File: src/rtl/hsv_core_ctrlstatus_regs_pkg.sv
// Shared CSR numbering and decode helpers for the ctrlstatus counter block.
package hsv_core_ctrlstatus_regs_pkg;

  typedef logic [11:0] csr_num_t;

  localparam csr_num_t CSR_MCYCLE        = 12'hB00;
  localparam csr_num_t CSR_MCYCLEH       = 12'hB80;
  localparam csr_num_t CSR_MINSTRET      = 12'hB02;
  localparam csr_num_t CSR_MINSTRETH     = 12'hB82;
  localparam csr_num_t CSR_CYCLE         = 12'hC00;
  localparam csr_num_t CSR_CYCLEH        = 12'hC80;
  localparam csr_num_t CSR_INSTRET       = 12'hC02;
  localparam csr_num_t CSR_INSTRETH      = 12'hC82;
  localparam csr_num_t CSR_MCOUNTINHIBIT = 12'h320;

  localparam int MCOUNTINHIBIT_CY = 0;
  localparam int MCOUNTINHIBIT_IR = 2;

  // Machine counters and their user shadows decode to the same storage select.
  typedef enum logic [2:0] {
    SEL_NONE,
    SEL_CYC_LO,
    SEL_CYC_HI,
    SEL_INS_LO,
    SEL_INS_HI,
    SEL_INHIBIT
  } csr_sel_e;

  function automatic logic csr_is_read_only(csr_num_t num);
    return num[11:10] == 2'b11;
  endfunction

  function automatic csr_sel_e csr_decode(csr_num_t num);
    case (num)
      CSR_MCYCLE,    CSR_CYCLE:    return SEL_CYC_LO;
      CSR_MCYCLEH,   CSR_CYCLEH:   return SEL_CYC_HI;
      CSR_MINSTRET,  CSR_INSTRET:  return SEL_INS_LO;
      CSR_MINSTRETH, CSR_INSTRETH: return SEL_INS_HI;
      CSR_MCOUNTINHIBIT:           return SEL_INHIBIT;
      default:                     return SEL_NONE;
    endcase
  endfunction

endpackage

File: src/rtl/hsv_core_ctrlstatus_counter64.sv
// One 64-bit event counter with half-word bit-masked writes; a write in any
// half suppresses that cycle's increment entirely.
module hsv_core_ctrlstatus_counter64 (
  input  logic        clk_core,
  input  logic        rst_core,
  input  logic        inc,
  input  logic        wr_lo,
  input  logic        wr_hi,
  input  logic [31:0] wr_data,
  input  logic [31:0] wr_biten,
  output logic [63:0] value
);

  logic [63:0] value_d, value_q;

  always_comb begin
    value_d = value_q;
    if (wr_lo) value_d[31:0]  = (value_q[31:0]  & ~wr_biten) | (wr_data & wr_biten);
    if (wr_hi) value_d[63:32] = (value_q[63:32] & ~wr_biten) | (wr_data & wr_biten);
    if (!wr_lo && !wr_hi && inc) value_d = value_q + 64'd1;
  end

  always_ff @(posedge clk_core or posedge rst_core) begin
    if (rst_core) value_q <= '0;
    else          value_q <= value_d;
  end

  assign value = value_q;

endmodule

File: src/rtl/hsv_core_ctrlstatus_counters.sv
// mcycle/minstret CSR responder on the ctrlstatus register bus.
// Define HSV_CTRLSTATUS_COUNTERS_INHIBIT_EN to implement mcountinhibit.
module hsv_core_ctrlstatus_counters
  import hsv_core_ctrlstatus_regs_pkg::*;
(
  input  logic        clk_core,
  input  logic        rst_core,
  input  logic        regs_req,
  input  logic        regs_req_is_wr,
  input  logic [15:0] regs_addr,
  input  logic [31:0] regs_wr_data,
  input  logic [31:0] regs_wr_biten,
  output logic        regs_req_stall_rd,
  output logic        regs_req_stall_wr,
  output logic        regs_rd_ack,
  output logic        regs_rd_err,
  output logic [31:0] regs_rd_data,
  output logic        regs_wr_ack,
  output logic        regs_wr_err,
  input  logic        retire
);

  csr_num_t    csr_num;
  csr_sel_e    sel;
  logic        stall, rd_acc, wr_acc, rd_ok, wr_ok, wr_en;
  logic        inh_cy, inh_ir;
  logic [31:0] rd_mux;
  logic [63:0] mcycle, minstret;

  logic        rd_ack_d, rd_ack_q, rd_err_d, rd_err_q;
  logic        wr_ack_d, wr_ack_q, wr_err_d, wr_err_q;
  logic [31:0] rd_data_d, rd_data_q;

  assign csr_num = regs_addr[15:4];
  assign sel     = csr_decode(csr_num);
  // A response in flight blocks the next acceptance, so at most one is outstanding.
  assign stall   = rd_ack_q | wr_ack_q;
  assign rd_acc  = regs_req & ~regs_req_is_wr & ~stall;
  assign wr_acc  = regs_req &  regs_req_is_wr & ~stall;
  assign rd_ok   = (regs_addr[3:0] == 4'd0) && (sel != SEL_NONE);
  assign wr_ok   = rd_ok && !csr_is_read_only(csr_num);
  assign wr_en   = wr_acc & wr_ok;

`ifdef HSV_CTRLSTATUS_COUNTERS_INHIBIT_EN
  logic inh_cy_d, inh_cy_q, inh_ir_d, inh_ir_q;

  always_comb begin
    inh_cy_d = inh_cy_q;
    inh_ir_d = inh_ir_q;
    if (wr_en && sel == SEL_INHIBIT) begin
      inh_cy_d = (inh_cy_q & ~regs_wr_biten[MCOUNTINHIBIT_CY]) |
                 (regs_wr_data[MCOUNTINHIBIT_CY] & regs_wr_biten[MCOUNTINHIBIT_CY]);
      inh_ir_d = (inh_ir_q & ~regs_wr_biten[MCOUNTINHIBIT_IR]) |
                 (regs_wr_data[MCOUNTINHIBIT_IR] & regs_wr_biten[MCOUNTINHIBIT_IR]);
    end
  end

  always_ff @(posedge clk_core or posedge rst_core) begin
    if (rst_core) begin
      inh_cy_q <= 1'b0;
      inh_ir_q <= 1'b0;
    end else begin
      inh_cy_q <= inh_cy_d;
      inh_ir_q <= inh_ir_d;
    end
  end

  assign inh_cy = inh_cy_q;
  assign inh_ir = inh_ir_q;
`else
  assign inh_cy = 1'b0;
  assign inh_ir = 1'b0;
`endif

  hsv_core_ctrlstatus_counter64 u_mcycle (
    .clk_core (clk_core),
    .rst_core (rst_core),
    .inc      (~inh_cy),
    .wr_lo    (wr_en && sel == SEL_CYC_LO),
    .wr_hi    (wr_en && sel == SEL_CYC_HI),
    .wr_data  (regs_wr_data),
    .wr_biten (regs_wr_biten),
    .value    (mcycle)
  );

  hsv_core_ctrlstatus_counter64 u_minstret (
    .clk_core (clk_core),
    .rst_core (rst_core),
    .inc      (retire & ~inh_ir),
    .wr_lo    (wr_en && sel == SEL_INS_LO),
    .wr_hi    (wr_en && sel == SEL_INS_HI),
    .wr_data  (regs_wr_data),
    .wr_biten (regs_wr_biten),
    .value    (minstret)
  );

  always_comb begin
    rd_mux = '0;
    case (sel)
      SEL_CYC_LO:  rd_mux = mcycle[31:0];
      SEL_CYC_HI:  rd_mux = mcycle[63:32];
      SEL_INS_LO:  rd_mux = minstret[31:0];
      SEL_INS_HI:  rd_mux = minstret[63:32];
      SEL_INHIBIT: begin
        rd_mux[MCOUNTINHIBIT_CY] = inh_cy;
        rd_mux[MCOUNTINHIBIT_IR] = inh_ir;
      end
      default:     rd_mux = '0;
    endcase
  end

  always_comb begin
    rd_ack_d  = rd_acc;
    rd_err_d  = rd_acc & ~rd_ok;
    rd_data_d = (rd_acc && rd_ok) ? rd_mux : 32'd0;
    wr_ack_d  = wr_acc;
    wr_err_d  = wr_acc & ~wr_ok;
  end

  always_ff @(posedge clk_core or posedge rst_core) begin
    if (rst_core) begin
      rd_ack_q  <= 1'b0;
      rd_err_q  <= 1'b0;
      rd_data_q <= '0;
      wr_ack_q  <= 1'b0;
      wr_err_q  <= 1'b0;
    end else begin
      rd_ack_q  <= rd_ack_d;
      rd_err_q  <= rd_err_d;
      rd_data_q <= rd_data_d;
      wr_ack_q  <= wr_ack_d;
      wr_err_q  <= wr_err_d;
    end
  end

  assign regs_req_stall_rd = stall;
  assign regs_req_stall_wr = stall;
  assign regs_rd_ack       = rd_ack_q;
  assign regs_rd_err       = rd_err_q;
  assign regs_rd_data      = rd_data_q;
  assign regs_wr_ack       = wr_ack_q;
  assign regs_wr_err       = wr_err_q;

endmodule

File: config.mk
export PLATFORM = asap7
export DESIGN_NAME = hsv_core_ctrlstatus_counters
export DESIGN_NICKNAME = d
export VERILOG_FILES = /design/src/rtl/hsv_core_ctrlstatus_regs_pkg.sv /design/src/rtl/hsv_core_ctrlstatus_counter64.sv /design/src/rtl/hsv_core_ctrlstatus_counters.sv
export SDC_FILE = /design/constraint.sdc
export NUM_CORES = 1
export LEC_CHECK = 0
export ABC_CLOCK_PERIOD_IN_PS = 720
export BUFFER_PORTS_ARGS = -buffer_cell BUFx4_ASAP7_75t_R
export CAP_MARGIN = 20
export CORE_UTILIZATION = 25
export CORNER = TC
export CTS_BUF_LIST = BUFx4_ASAP7_75t_R BUFx8_ASAP7_75t_R BUFx16f_ASAP7_75t_R
export CTS_CLUSTER_SIZE = 12
export DETAILED_ROUTE_END_ITERATION = 10
export PLACE_DENSITY = 0.42
export SLEW_MARGIN = 25
export SYNTH_ARGS = -nofsm -noshare
export SYNTH_HDL_FRONTEND = slang
export SYNTH_SLANG_ARGS = --single-unit
File: constraint.sdc
# times in ps, capacitances in fF
create_clock -name clk_core -period 720 [get_ports clk_core]
set_input_delay 72 -clock clk_core [delete_from_list [all_inputs] [get_ports clk_core]]
set_output_delay 72 -clock clk_core [all_outputs]
set_load 1 [all_outputs]
; ---- Yosys cells after proc, flatten, opt, wreduce, memory -nomap -nowiden
; Index checks and enable logic that the tools add are counted.
[totals]
output_inout_bits = 38
register_bits = 164
input_bits = 85
elab_cells = 84
[op_classes]
reduce_logical = 25
bitwise = 22
n_eq_ne = 14
addsub = 2
mux = 12
[op_table]
columns = operator, count
row1 = 32-bit bitwise AND, 5
row2 = 32-bit 2-to-1 mux, 5
row3 = "64-bit by 1-bit adder with 64-bit output, second input constant", 2
row4 = 64-bit 2-to-1 mux, 2
row5 = 32-bit OR, 4
row6 = 29-bit one-hot mux with 4 select lines, 1
row7 = "12-bit == test, second input constant", 8
row8 = 32-bit NOT, 1
row9 = 3-bit one-hot mux with 5 select lines, 1
row10 = "12-bit by 10-bit == test with 1-bit output, second input constant", 1
row11 = 1-bit one-hot mux with 4 select lines, 3
row12 = 1-bit logical AND, 10
row13 = 2-bit nonzero test, 4
row14 = 2-bit OR reduction, 4
row15 = 1-bit bitwise AND, 7
row16 = "3-bit by 2-bit == test with 1-bit output, second input constant", 2
row17 = 1-bit logical NOT, 5
row18 = 4-bit logical NOT, 1
row19 = 1-bit NOT, 4
row20 = "3-bit by 1-bit == test with 1-bit output, second input constant", 1
row21 = "3-bit == test, second input constant", 1
row22 = 3-bit nonzero test, 1
row23 = "2-bit == test, second input constant", 1
row24 = 1-bit OR, 1

; ---- Longest topological paths before layout
; Gate-level depths: netlist of run 1.
[depth]
word_depth = 12
mapped_depth = 11
depth_no_buf = 7

; ---- Hierarchy
; Synthesis of run 1 repeated with hierarchy kept, for this count alone.
[hier_totals]
hier_cells = 1460
hier_area_um2 = 178.999
[by_module_without_submodules]
columns = module, instances, cells_each, seq_area_each_um2, area_each_um2
row1 = hsv_core_ctrlstatus_counter64, 2, 544, 24.261, 68.366
row2 = hsv_core_ctrlstatus_counters, 1, 372, 13.647, 42.267

; ---- Worst setup path before layout of run 1
; Ideal clock, no wire load.
[synth_path]
path_type = input to register
start = in regs_addr[10]
end = reg u_minstret.value_q[10], in the netlist u_minstret.value[10]
stages = 11
setup_ps = 19.0
required_ps = 701.0
t_arrival_ps = 392.5
slack_ps = 308.5
n_path_buf = 4
cell_sequence = OR2x2 > OR4x1 > OR4x1 > AO21x1 > BUFx2 > OA21x2 > BUFx3 > BUFx2 > BUFx2 > AOI22x1 > AO21x1
[synth_between]
elab_chain_cells = 12
word_cells_on_any_way = 28
[synth_lines]
columns = element, line
row1 = from (decl), hsv_core_ctrlstatus_counters.sv:10  ; input logic [15:0] regs_addr,
row2 = 12-bit == test, hsv_core_ctrlstatus_regs_pkg.sv:34  ; case (num)
row3 = 2-bit OR reduction, hsv_core_ctrlstatus_regs_pkg.sv:34
row4 = 3-bit one-hot mux with 5 select lines (*), hsv_core_ctrlstatus_regs_pkg.sv:34
row5 = 3-bit nonzero test, hsv_core_ctrlstatus_counters.sv:40  ; assign rd_ok = (regs_addr[3:0] == 4'd0) && (sel != SEL_NONE);
row6 = 1-bit logical AND, hsv_core_ctrlstatus_counters.sv:40
row7 = 1-bit logical AND, hsv_core_ctrlstatus_counters.sv:41  ; assign wr_ok = rd_ok && !csr_is_read_only(csr_num);
row8 = 1-bit bitwise AND, hsv_core_ctrlstatus_counters.sv:42  ; assign wr_en = wr_acc & wr_ok;
row9 = 1-bit logical AND (on tied branches), "hsv_core_ctrlstatus_counters.sv:90, hsv_core_ctrlstatus_counters.sv:91"
row10 = 1-bit logical NOT, hsv_core_ctrlstatus_counter64.sv:20  ; if (!wr_lo && !wr_hi && inc) value_d = value_q + 64'd1;
row11 = 1-bit logical AND (2 in a row), hsv_core_ctrlstatus_counter64.sv:20
row12 = 64-bit 2-to-1 mux / 2-bit nonzero test (equally long branches), -
row13 = to (signal assigned), hsv_core_ctrlstatus_counter64.sv:25  ; else value_q <= value_d;
row14 = to (decl), hsv_core_ctrlstatus_counter64.sv:14  ; logic [63:0] value_d, value_q;
; Mark *: on every way between the ends. The rest lies on a longest branch, timed or not.
; A chain may end at the register's enable or synchronous reset.

; ---- Final worst setup path of run 1
[layout_path]
start = reg u_mcycle.value_q[2], in the netlist u_mcycle.value[2]
end = reg u_mcycle.value_q[61], in the netlist u_mcycle.value[61]
[layout_between]
elab_chain_cells = 2
[layout_lines]
columns = element, line
row1 = from (decl), hsv_core_ctrlstatus_counter64.sv:14
row2 = from (signal assigned), hsv_core_ctrlstatus_counter64.sv:25
row3 = 64-bit by 1-bit adder with 64-bit output, hsv_core_ctrlstatus_counter64.sv:20
row4 = 64-bit 2-to-1 mux, hsv_core_ctrlstatus_counter64.sv:20
; No other way between the ends.

==> results of run 1 <==
[cell usage after synthesis, types with 5 or more instances]
| library cell | n | area [sq um] |
|---|---|---|
| AOI22x1 | 26 | 3.79 |
| OA211x2 | 22 | 2.57 |
| AND3x1 | 47 | 4.11 |
| DFFASRHQNx1 | 164 | 62.2 |
| AO22x1 | 7 | 0.919 |
| AO33x2 | 23 | 3.35 |
| AOI21x1 | 31 | 3.62 |
| AOI221x1 | 12 | 2.45 |
| BUFx3 | 6 | 0.525 |
| AO221x1 | 22 | 3.21 |
| OR4x1 | 48 | 4.90 |
| INVx1 | 147 | 6.43 |
| OAI22x1 | 92 | 13.4 |
| AO211x2 | 13 | 3.03 |
| OA31x2 | 6 | 1.31 |
| OR2x2 | 29 | 2.54 |
| NAND2x1 | 44 | 3.85 |
| NOR2x1 | 44 | 3.85 |
| AO32x1 | 25 | 2.92 |
| AND4x1 | 21 | 2.14 |
| AND2x2 | 46 | 4.02 |
| NOR3x1 | 15 | 2.41 |
| OA21x2 | 83 | 8.47 |
| AOI211x1 | 12 | 2.10 |
| OAI21x1 | 46 | 5.37 |
| OR3x1 | 81 | 7.09 |
| BUFx2 | 138 | 10.1 |
| OA22x2 | 5 | 0.729 |
| OR5x1 | 20 | 2.33 |
| AO21x1 | 111 | 9.71 |
[power groups by stage]
stage / Combinational (mW) / Sequential [mW] / Clock, mW
after floorplan: 0.0589 / 0.201 / 0
after CTS: 0.0851 / 0.200 / 0.324
after detailed placement: 0.0850 / 0.203 / 0
after global routing: 0.0913 / 0.200 / 0.334
after global placement: 0.0846 / 0.203 / 0
final: 0.0866 / 0.199 / 0.320
[final cells by class]
class                           count  area (sq um)
Multi-Input combinational cell    944           106
Sequential cell                   164          62.2
Inverter                          147          6.47
Timing Repair Buffer              150          16.4
Clock inverter                     11          1.53
Clock buffer                       21          6.01
Fill cell                        3517           522
Tie cell                          164          7.17
Tap cell                          251          7.32
[sequential cells by signal, summed over array words and instances (netlist names)]
signal / count
u_mcycle.value: 64
u_minstret.value: 64
regs_rd_data: 32
regs_rd_ack: 1
regs_rd_err: 1
regs_wr_ack: 1
regs_wr_err: 1
[metrics by stage]
step / worst slack [ps] / std cells
after detailed placement: 202 / 1816
after global placement: 206 / 1816
after global routing: 178 / 1852
after floorplan: 202 / 1565
after CTS: 195 / 1848
final: 192 / 1852
[metal layers]
layer  vias up  part of all wire [%]
M6           0                     0
M1        5397                     -
M3        1015                    50
M4         113                   7.5
M5           0                   2.7
M2        9651                    39
M7           -                     0
[cell families (layout without fill, tap and decap cells)]
group	Yosys count	in the layout	share of synthesized area, %
and+or+nand+nor	401	401	20.5
DFF	164	164	33.5
other	1	164	0.0236
xor gates and xnor gates	6	6	0.519
buffers and inverters	293	329	9.33
AOI/OAI and AO/OA	537	537	36.2
[final timing paths]
kind,to,slack (ps),cells past startpoint
setup / recovery,u_mcycle.value[61],192,8
hold / removal,regs_rd_data[4],9,2
setup reg to reg,u_mcycle.value[61],192,8
hold reg to reg,u_mcycle.value[12],65,1
max in group asynchronous,u_mcycle.value[21],549,4
min in group clk_core,regs_rd_ack,20,2
==> out/qor.yml, run 1 <==
status: "finished, final reports clean"
fin_crit_sh_pct: 73.3
top_usage_layer: "M2"
critPathLaunchType: "flop"
first_pass_iters: 5
slowest_stage: "OR3x1"
drv_slew: 0
wl_m4_microns: 517
synth_flop_cell: "DFFASRHQNx1"
cts.sinks: 164
grt_setup_unrepaired: "no"
grt_pass1_vias: 13800
clk_latency_ps: 85
crit_top_cell: "OR3x1"
finish.instance_area_sq_um: 213
combPwrFrac_pct: 14.3
crit_path_end_kind: "flop"
hold_path_class: "in -> async"
netSwitchingFraction_pct: 33.4
drive_gt1_share_pct: 26.1
finalSetupViolCount: 0
routed_wl_microns: 6880
async_reset_ff_share_pct: 100
syn_avg_cell_area_sq_um: 0.132
use_m3_pct: 19.6
cts-root-buf: "BUFx8"
die_area_sq_um: 855
dpl-instance-area_sq_um: 204
fin_nets: 1673
drtIter0Drc: 420
grt_usage_pct: 9.47
pwr_density_cell_nw_per_um2: 2850
place_congestion: 0.571
vias_per_cell: 8.73
p_total_mw: 0.606
pin_count: 123
fmax_ghz: 1.89
numCtsBuffers: 17
clkTransAtPathRegs_ps: 15
required_ps: 782
grt-ovfl-total: 0
vias: 16200
net-switching-power_mw: 0.202
startpoint: "u_mcycle.value[2]"
ys_types: 38
vdd_drop_max_mv: 2.71
io_buffers: 122
tritoncts: "done"
min_period_ps: 528
pwr-share-clk_pct: 52.8
netlist_area_sq_um: 186
intPower_mw: 0.404
grt_pass1_wl_microns: 9550
path_cells: "OR3x1 -> OR4x1 -> OR3x1 -> BUFx3 -> OR3x1 -> NOR2x1 -> AND5x1 -> AO211x2"
tns_ps: 0
p_leak_nw: 175
hold_viol: 0
dp_hpwl_microns: 4820
grt_start_max_net_pins: 100
crit_family: "simple AND/OR/NAND/NOR gates"
wl_per_cell_microns: 3.71
grt.m2_usage_pct: 21.8
slew_headroom_pct: 35.5
clockBufferDepth: 2
cts-htree-levels: 4
drc: 0
ys_seq_area_share_pct: 33.5
cts_resized: 0
pwr-share-seq_pct: 32.9
syn2layout_area_growth_pct: 14.8
tightest_slew_ps: 207
m2Wirelength_microns: 2720
max_stage_delay_ps: 100
post-route-util_pct: 29.0
dieHeight_microns: 29.2
clock_skew_ps: 8.60
hold_ws_ps: 8.94
worstSetupPathType: "reg -> reg"
maxCapViolations: 0
r2r-start: "u_mcycle.value[2]"
rows: 100
cts_hold_buf: 0
core-area_sq_um: 735
initial_core_util_pct: 25.3
ant_nets: 0
crit_buf_inv: 1
ys_ff_latch: 164
final_cell_mix: "164 x DFFASRHQNx1, 164 x TIEHIx1, 146 x INVx1"
yosys_warnings: 1
arrival_ps: 590
cp_max_fo: 22
m4_usage_pct: 2.29
diodes: 0
cts_setup_buffers: 0
wl_m3_microns: 3460
die_w_microns: 29.2
synthCells: 1402
No activity file was read; power rests on OpenSTA's default activity.
==> run 2: changes to the inputs <==
--- a/config.mk
+++ b/config.mk
@@ -5,7 +5,7 @@
 export SDC_FILE = /design/constraint.sdc
 export NUM_CORES = 1
 export LEC_CHECK = 0
-export ABC_CLOCK_PERIOD_IN_PS = 720
+export ABC_CLOCK_PERIOD_IN_PS = 480
 export BUFFER_PORTS_ARGS = -buffer_cell BUFx4_ASAP7_75t_R
 export CAP_MARGIN = 20
 export CORE_UTILIZATION = 25
@@ -13,7 +13,7 @@
 export CTS_BUF_LIST = BUFx4_ASAP7_75t_R BUFx8_ASAP7_75t_R BUFx16f_ASAP7_75t_R
 export CTS_CLUSTER_SIZE = 12
 export DETAILED_ROUTE_END_ITERATION = 10
-export PLACE_DENSITY = 0.42
+export PLACE_DENSITY = 0.44
 export SLEW_MARGIN = 25
 export SYNTH_ARGS = -nofsm -noshare
 export SYNTH_HDL_FRONTEND = slang
==> constraint.sdc (replaced) <==
# times in ps, capacitances in fF
create_clock -name clk_core -period 480 [get_ports clk_core]
set_input_delay 48 -clock clk_core [delete_from_list [all_inputs] [get_ports clk_core]]
set_output_delay 48 -clock clk_core [all_outputs]
set_load 1 [all_outputs]
==> out/qor.yml, run 2 (synthesis results as in run 1) <==
status: "finished, final reports clean"
hold_path_class: "in -> reg"
worst_slack_ps: 21.4  # -171 ps
finalSetupViolCount: 0  # unchanged
combPwrFrac_pct: 15.0  # +0.7 points
hold_ws_ps: 5.94  # -3.00 ps
initial_core_util_pct: 25.3  # unchanged
die_w_microns: 29.2  # unchanged
path_cells: "OR4x2 -> OR3x1 -> OR4x1 -> OR3x1 -> OR5x1 -> XOR2x2 -> AO221x1"
final_cell_mix: "164 x DFFASRHQNx1, 164 x TIEHIx1, 146 x INVx1"
place_congestion: 0.593  # +3.7%
slowest_stage: "DFFASRHQNx1"
startpoint: "u_minstret.value[0]"
net-switching-power_mw: 0.298  # +47%
intPower_mw: 0.588  # +46%
cp_max_fo: 11  # -50%
finish.instance_area_sq_um: 218  # +2.2%
grt_pass1_vias: 14100  # +2.0%
pwr-share-seq_pct: 33.6  # +0.7 points
clkTransAtPathRegs_ps: 14  # about the same
cts.sinks: 164  # unchanged
routed_wl_microns: 6810  # -1.0%
numCtsBuffers: 17  # unchanged
grt_usage_pct: 9.37  # -0.10 points
cts_resized: 0  # unchanged
drv_slew: 0  # unchanged
grt_start_max_net_pins: 86  # -14%
pwr-share-clk_pct: 51.4  # -1.4 points
netSwitchingFraction_pct: 33.6  # +0.22 points
min_path_cells: 3
syn2layout_area_growth_pct: 17.4
wl_per_cell_microns: 3.54  # -4.6%
drive_gt1_share_pct: 29.2  # +3.1 points
fin_crit_sh_pct: 95.5  # +22 points
dp_hpwl_microns: 4950  # +2.5%
required_ps: 541  # -241 ps
hp-start: "regs_wr_biten[0]"
worstSetupPathType: "reg -> reg"
timing.critical_path.to: "u_minstret.value[61]"
vias: 16400  # +1.5%
pwr_density_cell_nw_per_um2: 4070  # +43%
clockBufferDepth: 2  # unchanged
rr_endpoint: "u_minstret.value[61]"
rows: 100  # unchanged
dpl-instance-area_sq_um: 210  # +2.9%
grt_setup_unrepaired: "no"
r2r_cells: 7  # -1
r2r-start: "u_minstret.value[0]"
crit_path_end_kind: "flop"
fin_nets: 1745  # +4.3%
tritoncts: "done"
vdd_drop_max_mv: 3.71  # +37%
min_period_ps: 459  # -69.2 ps
diodes: 0  # unchanged
p_leak_nw: 186  # +6.3%
grt_pass1_wl_microns: 9530  # -0.22%
cts-htree-levels: 4  # unchanged
cts-root-buf: "BUFx8"
drc: 0  # unchanged
tns_ps: 0  # unchanged
drtIter0Drc: 492  # +17%
arrival_ps: 520  # -70 ps
io_buffers: 122  # unchanged
clock_skew_ps: 11.4  # +2.84 ps
die_area_sq_um: 855  # unchanged
slew_headroom_pct: 21.3  # -14 points
setup.reg_to_reg.worst_slack_ps: 21  # -171 ps
tightest_slew_ps: 252  # +45.3 ps
post-route-util_pct: 29.6  # +0.64 points
dieHeight_microns: 29.2  # unchanged
maxCapViolations: 0  # unchanged
crit_top_cell: "OR3x1"
max_stage_delay_ps: 79  # -21 ps
ant_nets: 0  # unchanged
clk_latency_ps: 88  # +3 ps
first_pass_iters: 7  # +2
critPathLaunchType: "flop"
hold_viol: 0  # unchanged
core-area_sq_um: 735  # unchanged
vias_per_cell: 8.54  # -2.2%
pre_cts_slack_ps: 39.5  # -162 ps
fmax_ghz: 2.18  # +15%
grt-ovfl-total: 0  # unchanged
pin_count: 123  # unchanged
==> run 2: changes by cell type in the layout (fill, tap and decap cells not counted), sizes merged <==
cell and change:
CKINVDC -2, BUF +70, INV +2
==> run 2: stage by stage <==
stage / std cells / total power, mW
after floorplan: 1565 / 0.389
after global placement: 1876 / 0.432
after detailed placement: 1876 / 0.432
after CTS: 1922 / 0.889
after global routing: 1922 / 0.911
final: 1922 / 0.885
==> run 2: metal layers <==
layer	vias to the layer above	GRT usage [%]	routed length (microns)
M3	1089	19.5	3430
M4	134	2.24	559
M5	0	2.18	160
M7	-	0	0
M1	5539	-	-
M6	0	0	0
M2	9649	21.6	2660
==> run 2: how the worst min path moves through the flow <==
| stage | end | slack (ps) |
|---|---|---|
| CTS | u_mcycle.value[21] | 0.5 |
| global placement | u_mcycle.value[12] | 63 |
| global route | u_mcycle.value[21] | 0.7 |
| floorplan | regs_rd_ack | 56 |
| finish | u_mcycle.value[32] | 6 |
| detailed placement | u_mcycle.value[12] | 64 |
==> run 2: repair_timing <==
action | in CTS | in global routing
hold buffers | 16 | 0
setup buffers | 0 | 0
hold endpoints to repair | 54 | 0
==> run 2: worst max-delay path, delay by kind of cell (launching register included) <==
family           cells  cell delay [ps]
XOR/XNOR             1               35
flip-flops           1               79
AO/OA/AOI/OAI        1               24
AND/OR/NAND/NOR      5              288
==> run 2: power groups by stage <==
stage | combinational [mW] | clock (mW) | sequential (mW)
3_5_place_dp | 0.129 | 0 | 0.303
3_3_place_gp | 0.129 | 0 | 0.303
4_1_cts | 0.132 | 0.459 | 0.298
6_report | 0.133 | 0.455 | 0.298
5_1_grt | 0.139 | 0.473 | 0.299
2_1_floorplan | 0.0883 | 0 | 0.301
==> run 2: final cells by class <==
class                           instances  area (sq um)
Inverter                              147          6.49
Tap cell                              251          7.32
Fill cell                            3425           517
Clock inverter                         11         0.991
Sequential cell                       164          62.2
Clock buffer                           19          5.58
Timing Repair Buffer                  222          22.0
Tie cell                              164          7.17
Multi-Input combinational cell        944           106
